<file path="src/rtl/mc_pkg.sv">
// mc_pkg: shared encodings for the multicycle controller (states, opcodes, funct codes, mux selects)
package mc_pkg;
  typedef enum logic [3:0] {
    S_FETCH   = 4'd0,
    S_DECODE  = 4'd1,
    S_MEMADR  = 4'd2,
    S_MEMRD   = 4'd3,
    S_MEMWB   = 4'd4,
    S_MEMWR   = 4'd5,
    S_EXECUTE = 4'd6,
    S_ALUWB   = 4'd7,
    S_BRANCH  = 4'd8,
    S_ADDIEX  = 4'd9,
    S_ADDIWB  = 4'd10,
    S_JUMP    = 4'd11
  } state_t;
  localparam logic [5:0] OP_RTYPE = 6'b000000;
  localparam logic [5:0] OP_LW    = 6'b100011;
  localparam logic [5:0] OP_SW    = 6'b101011;
  localparam logic [5:0] OP_BEQ   = 6'b000100;
  localparam logic [5:0] OP_ADDI  = 6'b001000;
  localparam logic [5:0] OP_J     = 6'b000010;
  localparam logic [5:0] F_ADD = 6'b100000;
  localparam logic [5:0] F_SUB = 6'b100010;
  localparam logic [5:0] F_AND = 6'b100100;
  localparam logic [5:0] F_OR  = 6'b100101;
  localparam logic [5:0] F_SLT = 6'b101010;
  localparam logic [2:0] ALU_ADD = 3'b010;
  localparam logic [2:0] ALU_SUB = 3'b110;
  localparam logic [2:0] ALU_AND = 3'b000;
  localparam logic [2:0] ALU_OR  = 3'b001;
  localparam logic [2:0] ALU_SLT = 3'b111;
  localparam logic [1:0] ALUOP_ADD   = 2'b00;
  localparam logic [1:0] ALUOP_SUB   = 2'b01;
  localparam logic [1:0] ALUOP_FUNCT = 2'b10;
  localparam logic [1:0] SRCB_B     = 2'b00;
  localparam logic [1:0] SRCB_4     = 2'b01;
  localparam logic [1:0] SRCB_IMM   = 2'b10;
  localparam logic [1:0] SRCB_SHIMM = 2'b11;
  localparam logic [1:0] PC_ALU    = 2'b00;
  localparam logic [1:0] PC_ALUOUT = 2'b01;
  localparam logic [1:0] PC_JUMP   = 2'b10;
endpackage

</file>
<file path="src/rtl/alu_decoder.sv">
// alu_decoder: maps aluOp and the R-type funct field to an ALU control code
module alu_decoder
  import mc_pkg::*;
(
  input  logic [1:0] alu_op_i,
  input  logic [5:0] funct_i,
  output logic [2:0] alu_control_o,
  output logic       funct_bad_o
);
  logic [2:0] f_ctl;
  // funct lookup; unsupported codes fall back to add and raise the flag
  always_comb begin
    f_ctl = ALU_ADD;
    funct_bad_o = 1'b0;
    case (funct_i)
      F_ADD:   f_ctl = ALU_ADD;
      F_SUB:   f_ctl = ALU_SUB;
      F_AND:   f_ctl = ALU_AND;
      F_OR:    f_ctl = ALU_OR;
      F_SLT:   f_ctl = ALU_SLT;
      default: funct_bad_o = 1'b1;
    endcase
  end
  assign alu_control_o = (alu_op_i == ALUOP_FUNCT) ? f_ctl :
                         (alu_op_i == ALUOP_SUB)   ? ALU_SUB : ALU_ADD;
endmodule

</file>
<file path="src/rtl/multicycle_controller.sv">
// multicycle_controller: control FSM sequencing PC, IR, register file, ALU and memory
module multicycle_controller
  import mc_pkg::*;
(
  input  logic       clk,
  input  logic       rst,
  input  logic [5:0] op,
  input  logic [5:0] funct,
  input  logic       zero,
  input  logic       memReady,
  output logic       pcEn,
  output logic [1:0] pcSrc,
  output logic       iOrD,
  output logic       memWrite,
  output logic       irWrite,
  output logic       regDst,
  output logic       memToReg,
  output logic       regWrite,
  output logic       aluSrcA,
  output logic [1:0] aluSrcB,
  output logic [2:0] aluControl,
  output logic       illegalOp,
  output logic [3:0] state
);
  state_t     state_q, state_d;
  logic [1:0] alu_op;
  logic       funct_bad, op_bad;
  alu_decoder u_alu_decoder (
    .alu_op_i      (alu_op),
    .funct_i       (funct),
    .alu_control_o (aluControl),
    .funct_bad_o   (funct_bad)
  );
  assign op_bad = !(op inside {OP_RTYPE, OP_LW, OP_SW, OP_BEQ, OP_ADDI, OP_J});
  assign state  = state_q;
  // state register; reset abandons any instruction in flight
  always_ff @(posedge clk or negedge rst) begin
    if (!rst) state_q <= S_FETCH;
    else      state_q <= state_d;
  end
  // next state; memory states stall until memReady
  always_comb begin
    state_d = S_FETCH;
    case (state_q)
      S_FETCH:   state_d = memReady ? S_DECODE : S_FETCH;
      S_DECODE:  case (op)
                   OP_LW, OP_SW: state_d = S_MEMADR;
                   OP_RTYPE:     state_d = S_EXECUTE;
                   OP_BEQ:       state_d = S_BRANCH;
                   OP_ADDI:      state_d = S_ADDIEX;
                   OP_J:         state_d = S_JUMP;
                   default:      state_d = S_FETCH;
                 endcase
      S_MEMADR:  state_d = (op == OP_SW) ? S_MEMWR : S_MEMRD;
      S_MEMRD:   state_d = memReady ? S_MEMWB : S_MEMRD;
      S_MEMWR:   state_d = memReady ? S_FETCH : S_MEMWR;
      S_EXECUTE: state_d = S_ALUWB;
      S_ADDIEX:  state_d = S_ADDIWB;
      default:   state_d = S_FETCH;
    endcase
  end
  // output decode; write strobes are gated by reset so they drop the moment it asserts
  always_comb begin
    pcEn      = 1'b0;
    pcSrc     = PC_ALU;
    iOrD      = 1'b0;
    memWrite  = 1'b0;
    irWrite   = 1'b0;
    regDst    = 1'b0;
    memToReg  = 1'b0;
    regWrite  = 1'b0;
    aluSrcA   = 1'b0;
    aluSrcB   = SRCB_B;
    alu_op    = ALUOP_ADD;
    illegalOp = 1'b0;
    case (state_q)
      S_FETCH:   begin aluSrcB = SRCB_4; irWrite = memReady; pcEn = memReady; end
      S_DECODE:  begin aluSrcB = SRCB_SHIMM; illegalOp = op_bad; end
      S_MEMADR:  begin aluSrcA = 1'b1; aluSrcB = SRCB_IMM; end
      S_MEMRD:   iOrD = 1'b1;
      S_MEMWB:   begin memToReg = 1'b1; regWrite = 1'b1; end
      S_MEMWR:   begin iOrD = 1'b1; memWrite = 1'b1; end
      S_EXECUTE: begin aluSrcA = 1'b1; alu_op = ALUOP_FUNCT; illegalOp = funct_bad; end
      S_ALUWB:   begin regDst = 1'b1; regWrite = !funct_bad; end
      S_BRANCH:  begin aluSrcA = 1'b1; alu_op = ALUOP_SUB; pcSrc = PC_ALUOUT; pcEn = zero; end
      S_ADDIEX:  begin aluSrcA = 1'b1; aluSrcB = SRCB_IMM; end
      S_ADDIWB:  regWrite = 1'b1;
      S_JUMP:    begin pcSrc = PC_JUMP; pcEn = 1'b1; end
      default:   ;
    endcase
    {pcEn, irWrite, regWrite, memWrite} = {pcEn, irWrite, regWrite, memWrite} & {4{rst}};
  end
endmodule
</file>
<file path="config.mk">
export PLATFORM = asap7
export DESIGN_NAME = multicycle_controller
export DESIGN_NICKNAME = d
export VERILOG_FILES = /design/src/rtl/mc_pkg.sv /design/src/rtl/alu_decoder.sv /design/src/rtl/multicycle_controller.sv
export SDC_FILE = /design/constraint.sdc
export NUM_CORES = 1
export LEC_CHECK = 0
export ABC_AREA = 1
export BUFFER_PORTS_ARGS = -buffer_cell BUFx2_ASAP7_75t_R
export CELL_PAD_IN_SITES_DETAIL_PLACEMENT = 1
export CELL_PAD_IN_SITES_GLOBAL_PLACEMENT = 1
export CORE_MARGIN = 1
export CORE_UTILIZATION = 34
export CORNER = TC
export DETAILED_ROUTE_END_ITERATION = 10
export HOLD_SLACK_MARGIN = 2.0
export PLACE_DENSITY = 0.75
export SYNTH_ARGS = -nofsm -noshare
export SYNTH_HDL_FRONTEND = slang
export SYNTH_SLANG_ARGS = --single-unit
</file>
<file path="constraint.sdc">
# times in ps, capacitances in fF
create_clock -name clk -period 215 [get_ports clk]
set_input_delay 43 -clock clk [delete_from_list [all_inputs] [get_ports clk]]
set_output_delay 43 -clock clk [all_outputs]
set_load 1 [all_outputs]
</file>
<file path="asap7_excerpts/config.mk">
# Excerpt of asap7/config.mk
# The design's config.mk overrides what is set with ?=.
export DONT_USE_CELLS          = *x1p*_ASAP7* *xp*_ASAP7*
export DONT_USE_CELLS          += SDF* ICG*
export PLACE_DENSITY ?= 0.60
export MIN_ROUTING_LAYER       ?= M2
export MIN_CLK_ROUTING_LAYER   ?= M4
export MAX_ROUTING_LAYER       ?= M7
</file>
<file path="asap7_excerpts/tech.lef">
# Excerpt of asap7/lef/asap7_tech_1x_201209.lef
LAYER M2
  TYPE ROUTING ;
  DIRECTION HORIZONTAL ;
  WIDTH 0.018 ;
  PITCH 0.045 0.036 ;
END M2
LAYER M3
  TYPE ROUTING ;
  DIRECTION VERTICAL ;
  PITCH 0.036 ;
  WIDTH 0.018 ;
END M3
LAYER M4
  TYPE ROUTING ;
  DIRECTION HORIZONTAL ;
  PITCH 0.048 ;
  WIDTH 0.024 ;
END M4
LAYER M5
  TYPE ROUTING ;
  DIRECTION VERTICAL ;
  PITCH 0.048 ;
  WIDTH 0.024 ;
END M5
LAYER M6
  TYPE ROUTING ;
  DIRECTION HORIZONTAL ;
  PITCH 0.064 ;
  WIDTH 0.032 ;
END M6
LAYER M7
  TYPE ROUTING ;
  DIRECTION VERTICAL ;
  PITCH 0.064 ;
  WIDTH 0.032 ;
  TYPE ROUTING ;
  DIRECTION VERTICAL ;
END M7
# Excerpt of asap7/lef/asap7sc7p5t_28_R_1x_220121a.lef
SITE asap7sc7p5t
  CLASS CORE ;
  SIZE 0.054 BY 0.270 ;
END asap7sc7p5t
</file>
<file path="asap7_excerpts/setRC.tcl">
# Excerpt of asap7/setRC.tcl
# kohm/um and fF/um, for estimates until the routed wires are extracted.
set_layer_rc -layer M2 -resistance 4.62311E-02 -capacitance 1.84542E-01
set_layer_rc -layer M3 -resistance 3.63251E-02 -capacitance 1.53955E-01
set_layer_rc -layer M4 -resistance 2.03083E-02 -capacitance 1.89434E-01
set_layer_rc -layer M5 -resistance 1.93005E-02 -capacitance 1.71593E-01
set_layer_rc -layer M6 -resistance 1.18619E-02 -capacitance 1.76146E-01
set_layer_rc -layer M7 -resistance 1.25311E-02 -capacitance 1.47030E-01
set_wire_rc -signal -resistance 3.23151E-02 -capacitance 1.73323E-01
set_wire_rc -clock -resistance 5.13971E-02 -capacitance 1.44549E-01
</file>
<file path="asap7_excerpts/cells.lib">
/* An excerpt, not the whole library; the values are those that the flow read. It holds, for a
   selection of cell families, the type with the most instances after synthesis of run 1. It also
   covers part of the worst setup path after synthesis of run 1. Some of that path's arcs have their
   delay table, in full. All files have the units and conditions of the first. Other cells,
   attributes and tables are omitted. */
/* asap7/lib/NLDM/asap7sc7p5t_AO_RVT_TT_nldm_211120.lib.gz */
library (asap7sc7p5t_AO_RVT_TT_nldm_211120) {
  delay_model : table_lookup;
  capacitive_load_unit (1,ff);
  leakage_power_unit : "1pW";
  time_unit : "1ps";
  voltage_unit : "1V";
  nom_temperature : 25;
  nom_voltage : 0.7;
  operating_conditions (PVT_0P7V_25C) {
    process : 1;
    temperature : 25;
    voltage : 0.7;
  }
  cell (AOI21x1_ASAP7_75t_R) {
    area : 0.11664;
    leakage_power () {
      value : 126.959;
    }
    pin (Y) {
      direction : output;
      function : "(!A1 * !B) + (!A2 * !B)";
    }
    pin (A1) {
      direction : input;
      capacitance : 1.11252;
    }
    pin (A2) {
      direction : input;
      capacitance : 0.963289;
    }
    pin (B) {
      direction : input;
      capacitance : 1.13437;
    }
  }
}
/* asap7/lib/NLDM/asap7sc7p5t_INVBUF_RVT_TT_nldm_220122.lib.gz */
library (asap7sc7p5t_INVBUF_RVT_TT_nldm_211120) {
  cell (INVx1_ASAP7_75t_R) {
    area : 0.04374;
    leakage_power () {
      value : 51.1588;
    }
    pin (Y) {
      direction : output;
      function : "!A";
    }
    pin (A) {
      direction : input;
      capacitance : 0.619928;
    }
  }
}
/* asap7/lib/NLDM/asap7sc7p5t_OA_RVT_TT_nldm_211120.lib.gz */
library (asap7sc7p5t_OA_RVT_TT_nldm_211120) {
  cell (OAI21x1_ASAP7_75t_R) {
    area : 0.11664;
    leakage_power () {
      value : 140.085;
    }
    pin (Y) {
      direction : output;
      function : "(!A1 * !A2) + (!B)";
    }
    pin (A1) {
      direction : input;
      capacitance : 1.1124;
    }
    pin (A2) {
      direction : input;
      capacitance : 0.952497;
    }
    pin (B) {
      direction : input;
      capacitance : 1.25069;
    }
  }
}
/* asap7/lib/NLDM/asap7sc7p5t_SIMPLE_RVT_TT_nldm_211120.lib.gz */
library (asap7sc7p5t_SIMPLE_RVT_TT_nldm_211120) {
  lu_table_template (delay_template_7x7_x1) {
    variable_1 : input_net_transition;
    variable_2 : total_output_net_capacitance;
  }
  cell (NAND2x1_ASAP7_75t_R) {
    area : 0.08748;
    leakage_power () {
      value : 91.2355;
    }
    pin (Y) {
      direction : output;
      function : "(!A) + (!B)";
      timing () {
        related_pin : "B";
        timing_sense : negative_unate;
        timing_type : combinational;
        cell_rise (delay_template_7x7_x1) {
          index_1 ("5, 10, 20, 40, 80, 160, 320");
          index_2 ("0.72, 1.44, 2.88, 5.76, 11.52, 23.04, 46.08");
          values ( \
            "8.419, 11.4826, 17.3441, 28.825, 51.5979, 97.0323, 187.847", \
            "10.162, 13.1686, 19.0423, 30.5922, 53.3917, 98.8044, 189.635", \
            "13.3084, 16.7799, 22.6515, 34.1504, 57.0868, 102.469, 193.251", \
            "17.7759, 22.5123, 29.8862, 41.8162, 64.6018, 110.272, 200.694", \
            "24.1527, 30.6965, 40.686, 55.8825, 79.3889, 124.63, 215.237", \
            "33.4962, 42.2914, 56.0224, 77.1194, 108.249, 155.287, 246.146", \
            "47.5216, 58.9688, 78.0247, 106.629, 149.89, 212.137, 307.112" \
          );
        }
      }
    }
    pin (A) {
      direction : input;
      capacitance : 0.990183;
    }
    pin (B) {
      direction : input;
      capacitance : 0.990331;
    }
  }
  cell (NOR2x1_ASAP7_75t_R) {
    area : 0.08748;
    leakage_power () {
      value : 82.0628;
    }
    pin (Y) {
      direction : output;
      function : "(!A * !B)";
      timing () {
        related_pin : "B";
        timing_sense : negative_unate;
        timing_type : combinational;
        cell_fall (delay_template_7x7_x1) {
          index_1 ("5, 10, 20, 40, 80, 160, 320");
          index_2 ("0.72, 1.44, 2.88, 5.76, 11.52, 23.04, 46.08");
          values ( \
            "7.43746, 9.9339, 14.7059, 24.0768, 42.7838, 80.1094, 154.764", \
            "9.06089, 11.5417, 16.4448, 25.7787, 44.5342, 81.8424, 156.466", \
            "11.6821, 14.8341, 19.867, 29.299, 48.0189, 85.2409, 159.968", \
            "15.2783, 19.5744, 26.2043, 36.3938, 55.0684, 92.5107, 166.811", \
            "20.1884, 25.9605, 35.1044, 48.7026, 69.7167, 107.044, 181.205", \
            "26.9752, 34.8514, 47.2917, 66.0905, 94.0984, 135.964, 210.14", \
            "36.3657, 47.0843, 63.6853, 89.4632, 127.108, 184.665, 268.804" \
          );
        }
      }
    }
    pin (A) {
      direction : input;
      capacitance : 1.00136;
    }
    pin (B) {
      direction : input;
      capacitance : 1.01718;
    }
  }
}
</file>
* After elaboration in Yosys (flattened, before gate mapping) *
Index checks and enable logic that the tools add are counted.

word-level totals
  output and inout port bits = 20
  word-level logic and storage cells = 57
  register bits after elaboration = 4
  input port bits = 16

cells by class
  bitwise operators = 1
  eq/ne operators = 23
  muxes and demuxes = 22
  reduce and logical (&&, ||, !) cells = 10

operators by type and width
  kind                number
  $eq 6x6->1 const B  7
  $pmux 4 s7          1
  $pmux 4 s5          1
  $eq 4x3->1 const B  4
  $eq 4x4->1 const B  4
  $mux 3              5
  $pmux 3 s4          1
  $eq 4x2->1 const B  2
  $mux 1              8
  $pmux 2 s2          2
  $reduce_or 2->1     4
  $eq 6x2->1 const B  1
  $eq 6x3->1 const B  1
  $eq 6x4->1 const B  1
  $logic_not 6->1     1
  $pmux 2 s3          1
  $reduce_bool 6->1   1
  $reduce_or 5->1     1
  $and 4x4->4         1
  $eq 4x1->1 const B  1
  $logic_not 4->1     1
  $pmux 1 s2          2
  $reduce_or 4->1     1
  $pmux 1 s3          1
  other kinds (3)     3

* Longest topological paths before layout *
Gate-level depths: netlist of run 1.

  depth in word-level cells = 5
  depth in mapped cells = 7
  gate-level depth less buffers = 7

* By module *
From an unflattened synthesis of run 1, not the netlist that was laid out.

unflattened totals
  cells, all modules = 137
  area, all modules = 15.090 µm²

by module, submodules not included
  module                 cells each  times used  sequential area each (µm²)  area an instance (µm²)
  multicycle_controller  112         1           1.516                       12.641
  alu_decoder            25          1           0.000                       2.449

* Least setup slack after synthesis of run 1 *
OpenSTA, ideal clock, no wires.

  kind = register -> output
  from = register state_q[1], in the netlist state[1]
  to = output port pcEn
  path buffers = 0
  setup slack = -27.9 ps
  arrival time = 199.9 ps
  stages on the path, launching flop included = 6
  required time = 172.0 ps
  path through = DFFASRHQNx1 NAND2x2 NOR2x1 NAND2x1 NAND2x1 OA21x2

between the ends
  longest elaborated chain between the ends = 3
  elaborated cells between the ends (all ways) = 5
  those cells by class = eq/ne (2); mux (1); bitwise (1); reduce/logical (1)

ends and longest elaborated chain
  element                                        RTL line                     source
  start, declared                                multicycle_controller.sv:25  state_t state_q, state_d;
  start signal, assigned                         multicycle_controller.sv:39  else state_q <= state_d;
  $eq 4x4->1 or $logic_not 4->1 (tied branches)  multicycle_controller.sv:76  case (state_q)
  $pmux 1 s3 *                                   multicycle_controller.sv:76
  $and 4x4->4 *                                  multicycle_controller.sv:91  {pcEn, irWrite, regWrite, memWrite} = {pcEn, irWrite, regWrite, memWrite} & {4{rst}};
  end, declared                                  multicycle_controller.sv:11  output logic pcEn,

Every way passes the cells marked *; elsewhere a longest branch is shown, timed or not.

* Worst setup path in the final report of run 1 *
Same ends and word-level chain as after synthesis.

* The excerpt's cells in the synthesized netlist of run 1 *
cells by type
  library cell                   number  area of all instances (µm²)
  NOR2x1                         27      2.362
  NAND2x1                        24      2.100
  INVx1                          17      0.744
  OAI21x1                        8       0.933
  AOI21x1                        6       0.700
  types not in the excerpt (16)  50      6.736
  total                          132     13.574

* Slew, load and delay along the worst setup path after synthesis of run 1 *
OpenSTA, ideal clock, no wires.

launch
  kind = register -> output
  launch clock arrival = 0.0 ps

arc by arc
  library cell  arc      edge in and out  input slew (ps)  fanout  load (fF)  cell delay (ps)  arrival at the output (ps)
  DFFASRHQNx1   CLK->QN  rise->fall       0.0              6       8.12       87.8             87.8
  NAND2x2       A->Y     fall->rise       71.0             3       3.84       35.4             123.2
  NOR2x1        B->Y     rise->fall       38.0             1       0.99       16.5             139.7
  NAND2x1       B->Y     fall->rise       19.6             3       3.26       24.0             163.7
  NAND2x1       A->Y     rise->fall       35.9             1       0.55       12.0             175.7
  OA21x2        A1->Y    fall->fall       10.5             1       1.00       24.2             199.9

end of the path
  arrival time = 199.9 ps
  required time = 172.0 ps
  setup slack = -27.9 ps

==> out/summary.json, run 1 <==
{
  "seq_area": {"value": 1.516, "unit": "um2"},
  "p_leak": {"value": 24.01, "unit": "nW"},
  "core.rowCount": {"value": 23},
  "timing.final.max_slew_violations": {"value": 0},
  "floorplan.die_area": {"value": 69.19, "unit": "um2"},
  "gr-usage-m3": {"value": 17.59, "unit": "%"},
  "antenna_violating_nets_post_route": {"value": 0},
  "synth_warnings": {"value": 1},
  "drcViolationCount": {"value": 0},
  "ys_seq_area_share": {"value": 11.17, "unit": "%"},
  "number_of_global_route_vias_before_repair": {"value": 1409},
  "timing.critical_path.cells": {"value": "BUFx6f, NAND2x2, NOR2x1, NAND2x1, NAND2x1, OA21x2, BUFx3"},
  "synth.distinct_cells": {"value": 21},
  "yosys-top-cells-count": {"value": "27 x NOR2x1, 24 x NAND2x1, 17 x INVx1, 8 x NAND2x2, 8 x OAI21x1"},
  "timing.final.hold_violations": {"value": 0},
  "largest_register_ffs": {"value": 4},
  "worst_hold_path_type": {"value": "in2async"},
  "initial_core_util": {"value": 34.90, "unit": "%"},
  "setup_repair_after_global_routing_missed_its_margin": {"value": "true"},
  "placement.setup.worst_slack": {"value": -16.43, "unit": "ps"},
  "globalRoute.totalOverflow": {"value": 0},
  "die_h": {"value": 8.318, "unit": "um"},
  "synth_top_cell_by_area": {"value": "NOR2x1"},
  "cp-start-kind": {"value": "flip-flop"},
  "worst-slew-pin-transition": {"value": 39.38, "unit": "ps"},
  "synth_most_common_cell": {"value": "NOR2x1"},
  "synthFlopType": {"value": "DFFASRHQNx1"},
  "critPathMaxFanout": {"value": 6},
  "synth.cell_area": {"value": 13.57, "unit": "um2"},
  "clock_sinks": {"value": 4},
  "worst_slack": {"value": -53.49, "unit": "ps"},
  "worst-endpoint-arrival": {"value": 225, "unit": "ps"},
  "route.detailed.wl_per_inst": {"value": 1.436, "unit": "um"},
  "antenna-diode-count": {"value": 0},
  "reg2reg_slack": {"value": -11, "unit": "ps"},
  "post_synth_main_area_contributors": {"value": "NOR2x1 17%, NAND2x1 15%, DFFASRHQNx1 11%"},
  "cts_hold_buffers": {"value": 0},
  "footprint_of_the_multi_input_gates": {"value": 10.54, "unit": "um2"},
  "cts.htree.levels": {"value": 1},
  "skew": {"value": 1.646, "unit": "ps"},
  "cp_dominant_cell_by_count": {"value": "NAND2x1"},
  "tritoncts": {"value": "built"},
  "n_fill_cell": {"value": 336},
  "timing.final.crit_period": {"value": 268.5, "unit": "ps"},
  "grt_pass1_wl": {"value": 617, "unit": "um"},
  "worst_r2r_startpoint": {"value": "state[2]$_DFF_PN0_"},
  "post_dr_vias_cell": {"value": 4.927},
  "pin_count_of_the_biggest_net_entering_global_routing": {"value": 7},
  "port_buffers": {"value": 35},
  "die_w": {"value": 8.318, "unit": "um"},
  "floorplan.core_area": {"value": 38.90, "unit": "um2"},
  "criticalPathCategory": {"value": "reg2out"},
  "detailroute.via_count": {"value": 1276},
  "ir_worst_vdd": {"value": 0.002938, "unit": "V"},
  "post_route_cells_drive_above_1_share": {"value": 51.64, "unit": "%"},
  "fin_total_pwr": {"value": 0.3183, "unit": "mW"},
  "rr_worst_depth": {"value": 10},
  "worst_path_required_time": {"value": 172, "unit": "ps"},
  "cts_root_buf": {"value": "BUFx2"},
  "globalRoutem2Util": {"value": 12.05, "unit": "%"},
  "pre_repair_dr_iteration_count": {"value": 2},
  "synthCells": {"value": 132},
  "timing.fmax": {"value": 3725, "unit": "MHz"},
  "tritoncts.num_buffers": {"value": 3},
  "slowest_delay": {"value": 58, "unit": "ps"},
  "post_synth.cell_area_avg": {"value": 0.1028, "unit": "um2"},
  "crit_path_top_delay_cell": {"value": "DFFASRHQNx1"},
  "failed_checks": {"value": "negative setup slack"},
  "asyncSetResetFlopFracSynth": {"value": 100.0, "unit": "%"},
  "setup-violations-final": {"value": 20},
  "dpl_wire_length": {"value": 303.6, "unit": "um"},
  "yosys.area.top_type_share": {"value": 17.40, "unit": "%"},
  "layout-area-overhead-vs-synth": {"value": 66.06, "unit": "%"},
  "result_of_the_run": {"value": "complete, but fails checks"},
  "synth-seq-cells": {"value": 4},
  "clock_latency": {"value": 35, "unit": "ps"},
  "worst_setup_hold_path_clk_slew": {"value": 10, "unit": "ps"},
  "worst_slew_slack_as_a_fraction_of_its_limit": {"value": 87.70, "unit": "%"},
  "gr_util_all_layers": {"value": 6.967, "unit": "%"},
  "top_usage_layer": {"value": "M3"},
  "max_cap_violations": {"value": 0},
  "grt_util_m4": {"value": 1.646, "unit": "%"},
  "totalWireLength": {"value": 372, "unit": "um"},
  "initialDrtViolationCount": {"value": 13},
  "layout.nets": {"value": 231},
  "p_per_area": {"value": 14120, "unit": "mW/mm2"},
  "worst_case_clock_buffer_depth": {"value": 2},
  "period_share": {"value": 124.9, "unit": "%"},
  "critPathCaptureType": {"value": "output port"},
  "gp_congestion": {"value": 0.4652},
  "reg2reg_to": {"value": "state[2]$_DFF_PN0_"},
  "ioPinCount": {"value": 36}
}
-- cell families after synthesis --
logic type	Yosys count	share of synthesized area, %
compound gates	19	15.79
simple gates	78	60.58
buf+inv	30	12.14
other cells	1	0.3222
flops	4	11.17
-- timing repair --
action	in CTS	in global routing
resized for setup	22	9
pin swaps	12	6
setup endpoints to repair	18	20
setup buffers	7	7
-- cells in the final DEF, fill, tap and decap left out --
cell,Yosys,routed
NAND3x1,7,7
DFFASRHQNx1,4,4
OA21x2,2,2
INVx1,17,17
BUFx3,2,46
AND3x1,4,4
TIEHIx1,1,4
NOR2x1,27,26
NAND2x1,24,23
NOR3x1,1,1
NAND2x2,8,9
BUFx6f,0,13
INVx2,7,5
AO22x1,1,1
INVx3,2,3
BUFx2,0,21
NOR2x2,4,5
AOI21x1,6,6
OAI21x1,8,8
AO21x1,2,2
INVx4,2,3
AND2x4,2,3
-- worst max-delay path, delay by kind of cell, from the launching register on --
family | cells | cell delay, ps
flops | 1 | 58
compound gates | 1 | 24
simple gates | 4 | 62
buf+inv | 2 | 44
-- layer usage --
layer	wire (um)	part of all wire [%]
M2	116	31
M3	213	57
M4	22	5.9
M5	19	5.1
M6	0	0
M7	0	0
-- power by group --
part           internal, mW  switching, mW  total [mW]  leakage, nW
clock network        0.0140        0.00882      0.0228        0.205
registers            0.0256        0.00293      0.0285        0.617
logic                 0.131          0.135       0.267         23.2
total                 0.171          0.147       0.318         24.0
-- cell type report --
type                    instances  area share (%)
well taps                      46           5.951
clock buffers                   3          0.9702
multi-input cells              97           46.77
flip-flops and latches          4           6.727
inverters                      28           6.727
tie cells                       4          0.7762
repair buffers                 77           32.08
-- through the flow --
step / hold slack [ps] / instances / instance area (um2) / setup TNS, ps / utilization (%)
6_report: 3.638 / 259 / 22.54 / -684.4 / 57.95
5_1_grt: 2.660 / 259 / 22.54 / -854.4 / 57.95
4_1_cts: 4.917 / 254 / 21.67 / -596.2 / 55.70
3_5_place_dp: 40.88 / 246 / 20.47 / -130.2 / 52.62
3_3_place_gp: 40.80 / 246 / 20.47 / -97.16 / 52.62
2_1_floorplan: 21.84 / 135 / 13.72 / -147.9 / -
-- worst max path at each step --
stage                             startpoint         end  slack [ps]  depth (start not counted)
after floorplan           state[1]$_DFF_PN0_  aluSrcB[1]         -27                          6
after global placement    state[2]$_DFF_PN0_    regWrite         -12                          8
after detailed placement  state[2]$_DFF_PN0_    regWrite         -16                          8
after CTS                 state[0]$_DFF_PN0_        pcEn         -51                          7
after global routing      state[0]$_DFF_PN0_        pcEn         -63                          7
final                     state[1]$_DFF_PN0_        pcEn         -53                          7
No activity file was read; power rests on OpenSTA's default activity.
==> inputs of run 2 (changes only) <==
--- a/config.mk
+++ b/config.mk
@@ -6,15 +6,15 @@
 export NUM_CORES = 1
 export LEC_CHECK = 0
 export ABC_AREA = 1
-export BUFFER_PORTS_ARGS = -buffer_cell BUFx2_ASAP7_75t_R
 export CELL_PAD_IN_SITES_DETAIL_PLACEMENT = 1
 export CELL_PAD_IN_SITES_GLOBAL_PLACEMENT = 1
 export CORE_MARGIN = 1
-export CORE_UTILIZATION = 34
+export CORE_UTILIZATION = 41
 export CORNER = TC
 export DETAILED_ROUTE_END_ITERATION = 10
+export DONT_BUFFER_PORTS = 1
 export HOLD_SLACK_MARGIN = 2.0
-export PLACE_DENSITY = 0.75
+export PLACE_DENSITY = 0.74
 export SYNTH_ARGS = -nofsm -noshare
 export SYNTH_HDL_FRONTEND = slang
 export SYNTH_SLANG_ARGS = --single-unit
==> run 2 against run 1 <==
The run still ends with negative setup slack unresolved. Fmax rose by 4.6%. Setup slack improved by 12 ps. Sequential share of layout area increased by 1.3 points. Total power down 9.5%. Register-to-register slack got worse by 8 ps. Hold slack better by 13 ps. Via count down 9.7%. Global-route usage down 0.34 points. Critical path depth decreased by 1. Sequential power barely moved. Die area fell by 13%.
==> out/summary.json, run 2 (synthesis gave the netlist of run 1 again) <==
{
  "ir_worst_vdd": {"value": 0.007547, "unit": "V", "change": "was 0.002938 V"},
  "tritoncts": {"value": "built", "change": "unchanged"},
  "drcViolationCount": {"value": 0, "change": "unchanged"},
  "globalRoutem2Util": {"value": 12.26, "unit": "%", "change": "was 12.05%"},
  "cts.htree.levels": {"value": 1, "change": "unchanged"},
  "mostFrequentLayoutCell": {"value": "NOR2x1", "change": "was BUFx3"},
  "worst_setup_hold_path_clk_slew": {"value": 10, "unit": "ps", "change": "about the same"},
  "setup-violations-final": {"value": 18, "change": "was 20"},
  "timing.final.crit_period": {"value": 256.6, "unit": "ps", "change": "was 268.5 ps"},
  "cp-start-kind": {"value": "flip-flop", "change": "unchanged"},
  "detailroute.via_count": {"value": 1152, "change": "was 1276"},
  "floorplan.core_area": {"value": 32.46, "unit": "um2", "change": "was 38.90 um2"},
  "floorplan.die_area": {"value": 60.11, "unit": "um2", "change": "was 69.19 um2"},
  "criticalPathCategory": {"value": "reg2out", "change": "unchanged"},
  "layout.nets": {"value": 189, "change": "was 231"},
  "post_route_cells_drive_above_1_share": {"value": 41.52, "unit": "%", "change": "was 51.64%"},
  "cp_dominant_cell_by_count": {"value": "NAND2x1", "change": "unchanged"},
  "worst_path_required_time": {"value": 172, "unit": "ps", "change": "about the same"},
  "period_share": {"value": 119.3, "unit": "%", "change": "was 124.9%"},
  "pin_count_of_the_biggest_net_entering_global_routing": {"value": 7, "change": "unchanged"},
  "timing.final.max_slew_violations": {"value": 0, "change": "unchanged"},
  "slowest_delay": {"value": 60, "unit": "ps", "change": "was 58 ps"},
  "initial_core_util": {"value": 41.82, "unit": "%", "change": "was 34.90%"},
  "globalRoute.totalOverflow": {"value": 0, "change": "unchanged"},
  "worst_slack": {"value": -41.58, "unit": "ps", "change": "was -53.49 ps"},
  "clock_sinks": {"value": 4, "change": "unchanged"},
  "crit_path_top_delay_cell": {"value": "DFFASRHQNx1", "change": "unchanged"},
  "number_of_global_route_vias_before_repair": {"value": 1148, "change": "was 1409"},
  "worst_hold_path_type": {"value": "in2async", "change": "unchanged"},
  "grt_pass1_wl": {"value": 506, "unit": "um", "change": "was 617 um"},
  "gr_util_all_layers": {"value": 6.625, "unit": "%", "change": "was 6.967%"},
  "initialDrtViolationCount": {"value": 3, "change": "was 13"},
  "p_leak": {"value": 18.63, "unit": "nW", "change": "was 24.01 nW"},
  "failed_checks": {"value": "negative setup slack", "change": "unchanged"},
  "setup_repair_after_global_routing_missed_its_margin": {"value": "true", "change": "unchanged"},
  "p_per_area": {"value": 15240, "unit": "mW/mm2", "change": "was 14120 mW/mm2"},
  "worst_slew_slack_as_a_fraction_of_its_limit": {"value": 82.75, "unit": "%", "change": "was 87.70%"},
  "worst-slew-pin-transition": {"value": 55.21, "unit": "ps", "change": "was 39.38 ps"},
  "ioPinCount": {"value": 36, "change": "unchanged"},
  "worst_path_dominant_cell_family": {"value": "simple AND/OR/NAND/NOR gates", "change": "unchanged"},
  "critPathMaxFanout": {"value": 5, "change": "was 6"},
  "grt_util_m4": {"value": 1.821, "unit": "%", "change": "was 1.646%"},
  "layout-area-overhead-vs-synth": {"value": 39.31, "unit": "%", "change": "was 66.06%"},
  "final_cell_mix": {"value": "26 x NOR2x1, 24 x BUFx3, 21 x NAND2x1, 17 x INVx1, 11 x NAND2x2", "change": "was 46 x BUFx3, 26 x NOR2x1, 23 x NAND2x1, 21 x BUFx2, 17 x INVx1"},
  "dpl_wire_length": {"value": 259.5, "unit": "um", "change": "was 303.6 um"},
  "worst-endpoint-arrival": {"value": 214, "unit": "ps", "change": "was 225 ps"},
  "max_cap_violations": {"value": 0, "change": "unchanged"},
  "timing.final.hold_violations": {"value": 0, "change": "unchanged"},
  "pre_repair_dr_iteration_count": {"value": 2, "change": "unchanged"},
  "tritoncts.num_buffers": {"value": 3, "change": "unchanged"},
  "route.m4.wl": {"value": 30, "unit": "um", "change": "was 22 um"},
  "largest_register_ffs": {"value": 4, "change": "unchanged"},
  "gp_congestion": {"value": 0.4826, "change": "was 0.4652"},
  "die_h": {"value": 7.753, "unit": "um", "change": "was 8.318 um"},
  "route.detailed.wl_per_inst": {"value": 1.685, "unit": "um", "change": "was 1.436 um"},
  "core.rowCount": {"value": 21, "change": "was 23"},
  "timing.critical_path.cells": {"value": "BUFx6f, NAND2x2, NOR2x1, NAND2x1, NAND2x1, OA21x2", "change": "was BUFx6f, NAND2x2, NOR2x1, NAND2x1, NAND2x1, OA21x2, BUFx3"},
  "post_dr_vias_cell": {"value": 5.408, "change": "was 4.927"},
  "totalWireLength": {"value": 359, "unit": "um", "change": "was 372 um"},
  "top_usage_layer": {"value": "M3", "change": "unchanged"},
  "worst_case_clock_buffer_depth": {"value": 2, "change": "unchanged"},
  "timing.fmax": {"value": 3897, "unit": "MHz", "change": "was 3725 MHz"},
  "clock_latency": {"value": 35, "unit": "ps", "change": "about the same"},
  "m2_wire_length": {"value": 116, "unit": "um", "change": "unchanged"},
  "total_neg_setup_slack": {"value": -511.6, "unit": "ps", "change": "was -684.4 ps"},
  "antenna-diode-count": {"value": 0, "change": "unchanged"},
  "die_w": {"value": 7.753, "unit": "um", "change": "was 8.318 um"},
  "finalHoldWorstSlack": {"value": 17.08, "unit": "ps", "change": "was 3.638 ps"},
  "gr-usage-m3": {"value": 15.84, "unit": "%", "change": "was 17.59%"},
  "antenna_violating_nets_post_route": {"value": 0, "change": "unchanged"},
  "n_fill_cell": {"value": 281, "change": "was 336"},
  "worstPathBufferInverterCount": {"value": 1, "change": "was 2"},
  "m3_wire_length": {"value": 197, "unit": "um", "change": "was 213 um"},
  "result_of_the_run": {"value": "complete, but fails checks", "change": "unchanged"},
  "critPathCaptureType": {"value": "output port", "change": "unchanged"},
  "port_buffers": {"value": 0, "change": "was 35"},
  "cts_root_buf": {"value": "BUFx2", "change": "unchanged"},
  "skew": {"value": 1.992, "unit": "ps", "change": "was 1.646 ps"}
}
run 2: path summary, 6_finish.rpt:
check	from	to	slack, ps	cells after the start
setup / recovery	state[1]$_DFF_PN0_	pcEn	-42	6
hold / removal	rst	state[1]$_DFF_PN0_	17	2
setup reg to reg	state[1]$_DFF_PN0_	state[0]$_DFF_PN0_	-19	10
hold reg to reg	state[2]$_DFF_PN0_	state[2]$_DFF_PN0_	112	5
max in group asynchronous	rst	state[0]$_DFF_PN0_	182	2
min in group clk	op[3]	state[1]$_DFF_PN0_	23	3
run 2: layer usage:
metal / share of wire, % / vias to the layer above
M1: - / 471
M2: 32 / 605
M3: 55 / 57
M4: 8.4 / 19
M5: 3.9 / 0
M6: 0 / 0
M7: 0 / -
run 2: where the power goes:
| part | leakage [nW] | switching (mW) | internal (mW) |
|---|---|---|---|
| Combinational | 17.8 | 0.129 | 0.107 |
| Clock | 0.205 | 0.00870 | 0.0140 |
| Sequential | 0.617 | 0.00307 | 0.0256 |
run 2: repair_timing:
action	4_1_cts	5_1_grt
hold buffers	2	0
setup buffers	9	7
resized for setup	6	6
pin swaps	6	9
setup endpoints to repair	16	17
endpoints found under the hold margin	4	0
run 2: layout make-up:
type / count / area [um2] / area share (%)
sequential: 4 / 1.516 / 8.018
timing repair buffer: 35 / 3.558 / 18.81
inverter: 28 / 1.545 / 8.173
tap: 42 / 1.225 / 6.476
multi-input combinational: 97 / 10.67 / 56.44
tie: 4 / 0.1750 / 0.9252
clock buffer: 3 / 0.2187 / 1.157
run 2: through the flow:
stage          area, um2  utilization [%]  power, mW  worst slack (ps)  std cells
2_1_floorplan      13.72                -     0.1673            -27.40        135
4_1_cts            17.98            55.39     0.2680            -37.63        206
3_3_place_gp       16.55            50.99     0.2184            0.5017        192
6_report           18.91            58.27     0.2881            -41.58        213
5_1_grt            18.91            58.27     0.3001            -48.21        213
3_5_place_dp       16.55            50.99     0.2213            -2.064        192
==> inputs of run 3 (changes only) <==
--- a/config.mk
+++ b/config.mk
@@ -15,6 +15,7 @@
 export DONT_BUFFER_PORTS = 1
 export HOLD_SLACK_MARGIN = 2.0
 export PLACE_DENSITY = 0.74
+export SKIP_LAST_GASP = 1
 export SYNTH_ARGS = -nofsm -noshare
 export SYNTH_HDL_FRONTEND = slang
 export SYNTH_SLANG_ARGS = --single-unit
==> run 3 against run 2 <==
The run still ends with negative setup slack unresolved. Non-clock buffer count is 2 lower. Total power decreased by 3.3%. Global-route usage barely moved. Die area unchanged. Routed wire length fell by 9.5%. Sequential cell count is the same. Fmax up 0.86%. Via count down 2.8%. Critical path depth unchanged. Count of clock-buffer cells in the layout stayed put. Register-to-register slack improved by 7 ps. Critical endpoint unchanged. Highest routed layer unchanged.
==> out/summary.json, run 3 (synthesis gave the netlist of run 1 again) <==
{
  "antenna_violating_nets_post_route": {"value": 0, "change": "unchanged"},
  "critPathCaptureType": {"value": "output port", "change": "unchanged"},
  "gr_util_all_layers": {"value": 6.649, "unit": "%", "change": "was 6.625%"},
  "detailroute.via_count": {"value": 1120, "change": "was 1152"},
  "skew": {"value": 1.344, "unit": "ps", "change": "was 1.992 ps"},
  "die_h": {"value": 7.753, "unit": "um", "change": "unchanged"},
  "timing.final.hold_violations": {"value": 0, "change": "unchanged"},
  "mostFrequentLayoutCell": {"value": "NOR2x1", "change": "unchanged"},
  "cts_root_buf": {"value": "BUFx2", "change": "unchanged"},
  "rr_worst_depth": {"value": 10, "change": "unchanged"},
  "tritoncts": {"value": "built", "change": "unchanged"},
  "layout.nets": {"value": 187, "change": "was 189"},
  "critPathMaxFanout": {"value": 5, "change": "unchanged"},
  "power.sequential.fraction": {"value": 10.4, "unit": "%", "change": "was 10.0%"},
  "worst_case_clock_buffer_depth": {"value": 2, "change": "unchanged"},
  "criticalPathCategory": {"value": "reg2out", "change": "unchanged"},
  "clock_share_of_power": {"value": 7.9, "unit": "%", "change": "about the same"},
  "top_layer_used": {"value": "M5", "change": "unchanged"},
  "route.detailed.wl_per_inst": {"value": 1.540, "unit": "um", "change": "was 1.685 um"},
  "setup_repair_after_global_routing_missed_its_margin": {"value": "true", "change": "unchanged"},
  "worst_path_required_time": {"value": 172, "unit": "ps", "change": "about the same"},
  "failed_checks": {"value": "negative setup slack", "change": "unchanged"},
  "worst_r2r_startpoint": {"value": "state[1]$_DFF_PN0_", "change": "unchanged"},
  "worst_slew_slack_as_a_fraction_of_its_limit": {"value": 83.34, "unit": "%", "change": "was 82.75%"},
  "grt_pass1_wl": {"value": 511, "unit": "um", "change": "was 506 um"},
  "result_of_the_run": {"value": "complete, but fails checks", "change": "unchanged"},
  "worst_setup_hold_path_clk_slew": {"value": 9, "unit": "ps", "change": "was 10 ps"},
  "clock_latency": {"value": 34, "unit": "ps", "change": "was 35 ps"},
  "layout-area-overhead-vs-synth": {"value": 37.06, "unit": "%", "change": "was 39.31%"},
  "fin_total_pwr": {"value": 0.2787, "unit": "mW", "change": "was 0.2881 mW"},
  "finalHoldWorstSlack": {"value": 17.14, "unit": "ps", "change": "was 17.08 ps"},
  "timing.final.max_slew_violations": {"value": 0, "change": "unchanged"},
  "p_per_area": {"value": 14980, "unit": "mW/mm2", "change": "was 15240 mW/mm2"},
  "reg2reg_to": {"value": "state[1]$_DFF_PN0_", "change": "was state[0]$_DFF_PN0_"},
  "clock_sinks": {"value": 4, "change": "unchanged"},
  "initial_core_util": {"value": 41.82, "unit": "%", "change": "unchanged"},
  "worst-slew-pin-transition": {"value": 53.31, "unit": "ps", "change": "was 55.21 ps"},
  "setup-violations-final": {"value": 18, "change": "unchanged"},
  "floorplan.die_area": {"value": 60.11, "unit": "um2", "change": "unchanged"},
  "p_leak": {"value": 18.03, "unit": "nW", "change": "was 18.63 nW"},
  "route.m4.wl": {"value": 25, "unit": "um", "change": "was 30 um"},
  "gp_congestion": {"value": 0.4826, "change": "unchanged"},
  "post_dr_vias_cell": {"value": 5.308, "change": "was 5.408"},
  "switching_share": {"value": 48.80, "unit": "%", "change": "was 48.96%"},
  "initialDrtViolationCount": {"value": 3, "change": "unchanged"},
  "reg2reg_slack": {"value": -13, "unit": "ps", "change": "was -19 ps"},
  "timing.fmax": {"value": 3931, "unit": "MHz", "change": "was 3897 MHz"},
  "tritoncts.num_buffers": {"value": 3, "change": "unchanged"},
  "dpl_wire_length": {"value": 259.5, "unit": "um", "change": "unchanged"},
  "worst-endpoint-arrival": {"value": 211, "unit": "ps", "change": "was 214 ps"},
  "power.net_switching": {"value": 0.1360, "unit": "mW", "change": "was 0.1411 mW"},
  "number_of_global_route_vias_before_repair": {"value": 1151, "change": "was 1148"},
  "antenna-diode-count": {"value": 0, "change": "unchanged"},
  "ioPinCount": {"value": 36, "change": "unchanged"},
  "globalRoute.totalOverflow": {"value": 0, "change": "unchanged"},
  "cp-start-kind": {"value": "flip-flop", "change": "unchanged"},
  "floorplan.core_area": {"value": 32.46, "unit": "um2", "change": "unchanged"},
  "worst_hold_path_type": {"value": "in2async", "change": "unchanged"},
  "m3_wire_length": {"value": 175, "unit": "um", "change": "was 197 um"},
  "ir_worst_vdd": {"value": 0.007749, "unit": "V", "change": "was 0.007547 V"},
  "core.rowCount": {"value": 21, "change": "unchanged"},
  "combinationalPowerShare": {"value": 81.7, "unit": "%", "change": "was 82.2%"},
  "largest_register_ffs": {"value": 4, "change": "unchanged"},
  "n_fill_cell": {"value": 277, "change": "was 281"},
  "p_int": {"value": 0.1427, "unit": "mW", "change": "was 0.1471 mW"},
  "drcViolationCount": {"value": 0, "change": "unchanged"},
  "final_cell_mix": {"value": "26 x NOR2x1, 23 x BUFx3, 22 x NAND2x1, 17 x INVx1, 10 x NAND2x2", "change": "was 26 x NOR2x1, 24 x BUFx3, 21 x NAND2x1, 17 x INVx1, 11 x NAND2x2"},
  "max_cap_violations": {"value": 0, "change": "unchanged"},
  "placement.setup.worst_slack": {"value": -2.064, "unit": "ps", "change": "unchanged"},
  "pre_repair_dr_iteration_count": {"value": 2, "change": "unchanged"},
  "m2_wire_length": {"value": 109, "unit": "um", "change": "was 116 um"},
  "post_route_cells_drive_above_1_share": {"value": 39.64, "unit": "%", "change": "was 41.52%"},
  "cts.htree.levels": {"value": 1, "change": "unchanged"},
  "timing.final.crit_period": {"value": 254.4, "unit": "ps", "change": "was 256.6 ps"},
  "period_share": {"value": 118.3, "unit": "%", "change": "was 119.3%"},
  "pin_count_of_the_biggest_net_entering_global_routing": {"value": 7, "change": "unchanged"},
  "port_buffers": {"value": 0, "change": "unchanged"},
  "die_w": {"value": 7.753, "unit": "um", "change": "unchanged"},
  "worst_slack": {"value": -39.40, "unit": "ps", "change": "was -41.58 ps"},
  "totalWireLength": {"value": 325, "unit": "um", "change": "was 359 um"}
}
==> run 3: how the worst max path moves through the flow <==
stage,startpoint,to,slack (ps),cells past startpoint
2_1_floorplan,state[1]$_DFF_PN0_,aluSrcB[1],-27,6
5_1_grt,state[0]$_DFF_PN0_,pcEn,-47,6
3_3_place_gp,state[2]$_DFF_PN0_,illegalOp,0.5,6
3_5_place_dp,state[1]$_DFF_PN0_,state[0]$_DFF_PN0_,-2,9
6_report,state[1]$_DFF_PN0_,pcEn,-39,6
4_1_cts,state[0]$_DFF_PN0_,pcEn,-38,6
==> run 3: critical path, stage by stage (launching register included) <==
cell,delay [ps]
DFFASRHQNx1,60
BUFx6f,27
NAND2x2,19
NOR2x1,15
NAND2x1,19
NAND2x1,12
OA21x2,25
==> run 3: layout make-up <==
| class | count | area (um2) | area share [%] |
|---|---|---|---|
| Multi-Input combinational cell | 97 | 10.60 | 56.98 |
| Timing Repair Buffer | 33 | 3.324 | 17.87 |
| Inverter | 28 | 1.545 | 8.307 |
| Sequential cell | 4 | 1.516 | 8.150 |
| Tap cell | 42 | 1.225 | 6.583 |
| Clock buffer | 3 | 0.2187 | 1.176 |
| Tie cell | 4 | 0.1750 | 0.9404 |
==> run 3: timing repair <==
| item | in CTS | in global routing |
|---|---|---|
| hold buffers | 2 | 0 |
| gates resized for setup | 5 | 5 |
| setup buffers | 9 | 6 |
| pin swaps | 5 | 5 |
| endpoints found under the hold margin | 4 | 0 |
| setup endpoints to repair | 16 | 17 |
| gates cloned | 0 | 0 |
==> run 3: per-stage QoR <==
step / utilization (%) / setup TNS (ps) / instance area (um2) / std cells
final: 57.32 / -451.3 / 18.60 / 211
after global routing: 57.32 / -581.6 / 18.60 / 211
after CTS: 55.21 / -403.3 / 17.92 / 206
after detailed placement: 50.99 / -7.616 / 16.55 / 192
after global placement: 50.99 / 0 / 16.55 / 192
after floorplan: - / -147.9 / 13.72 / 135
==> run 3: per-layer routing <==
metal  global-route usage (%)  vias to the layer above
M1                          -                      467
M2                      12.38                      589
M3                      15.84                       45
M4                      1.821                       19
M5                      1.962                        0
M6                          0                        0
M7                          0                        -
==> run 3: power by group through the flow <==
stage / Sequential, mW / Clock [mW] / Combinational [mW]
after detailed placement: 0.0290 / 0 / 0.192
final: 0.0288 / 0.0221 / 0.228
after CTS: 0.0287 / 0.0225 / 0.216
after floorplan: 0.0428 / 0 / 0.125
after global placement: 0.0288 / 0 / 0.190
after global routing: 0.0293 / 0.0236 / 0.238
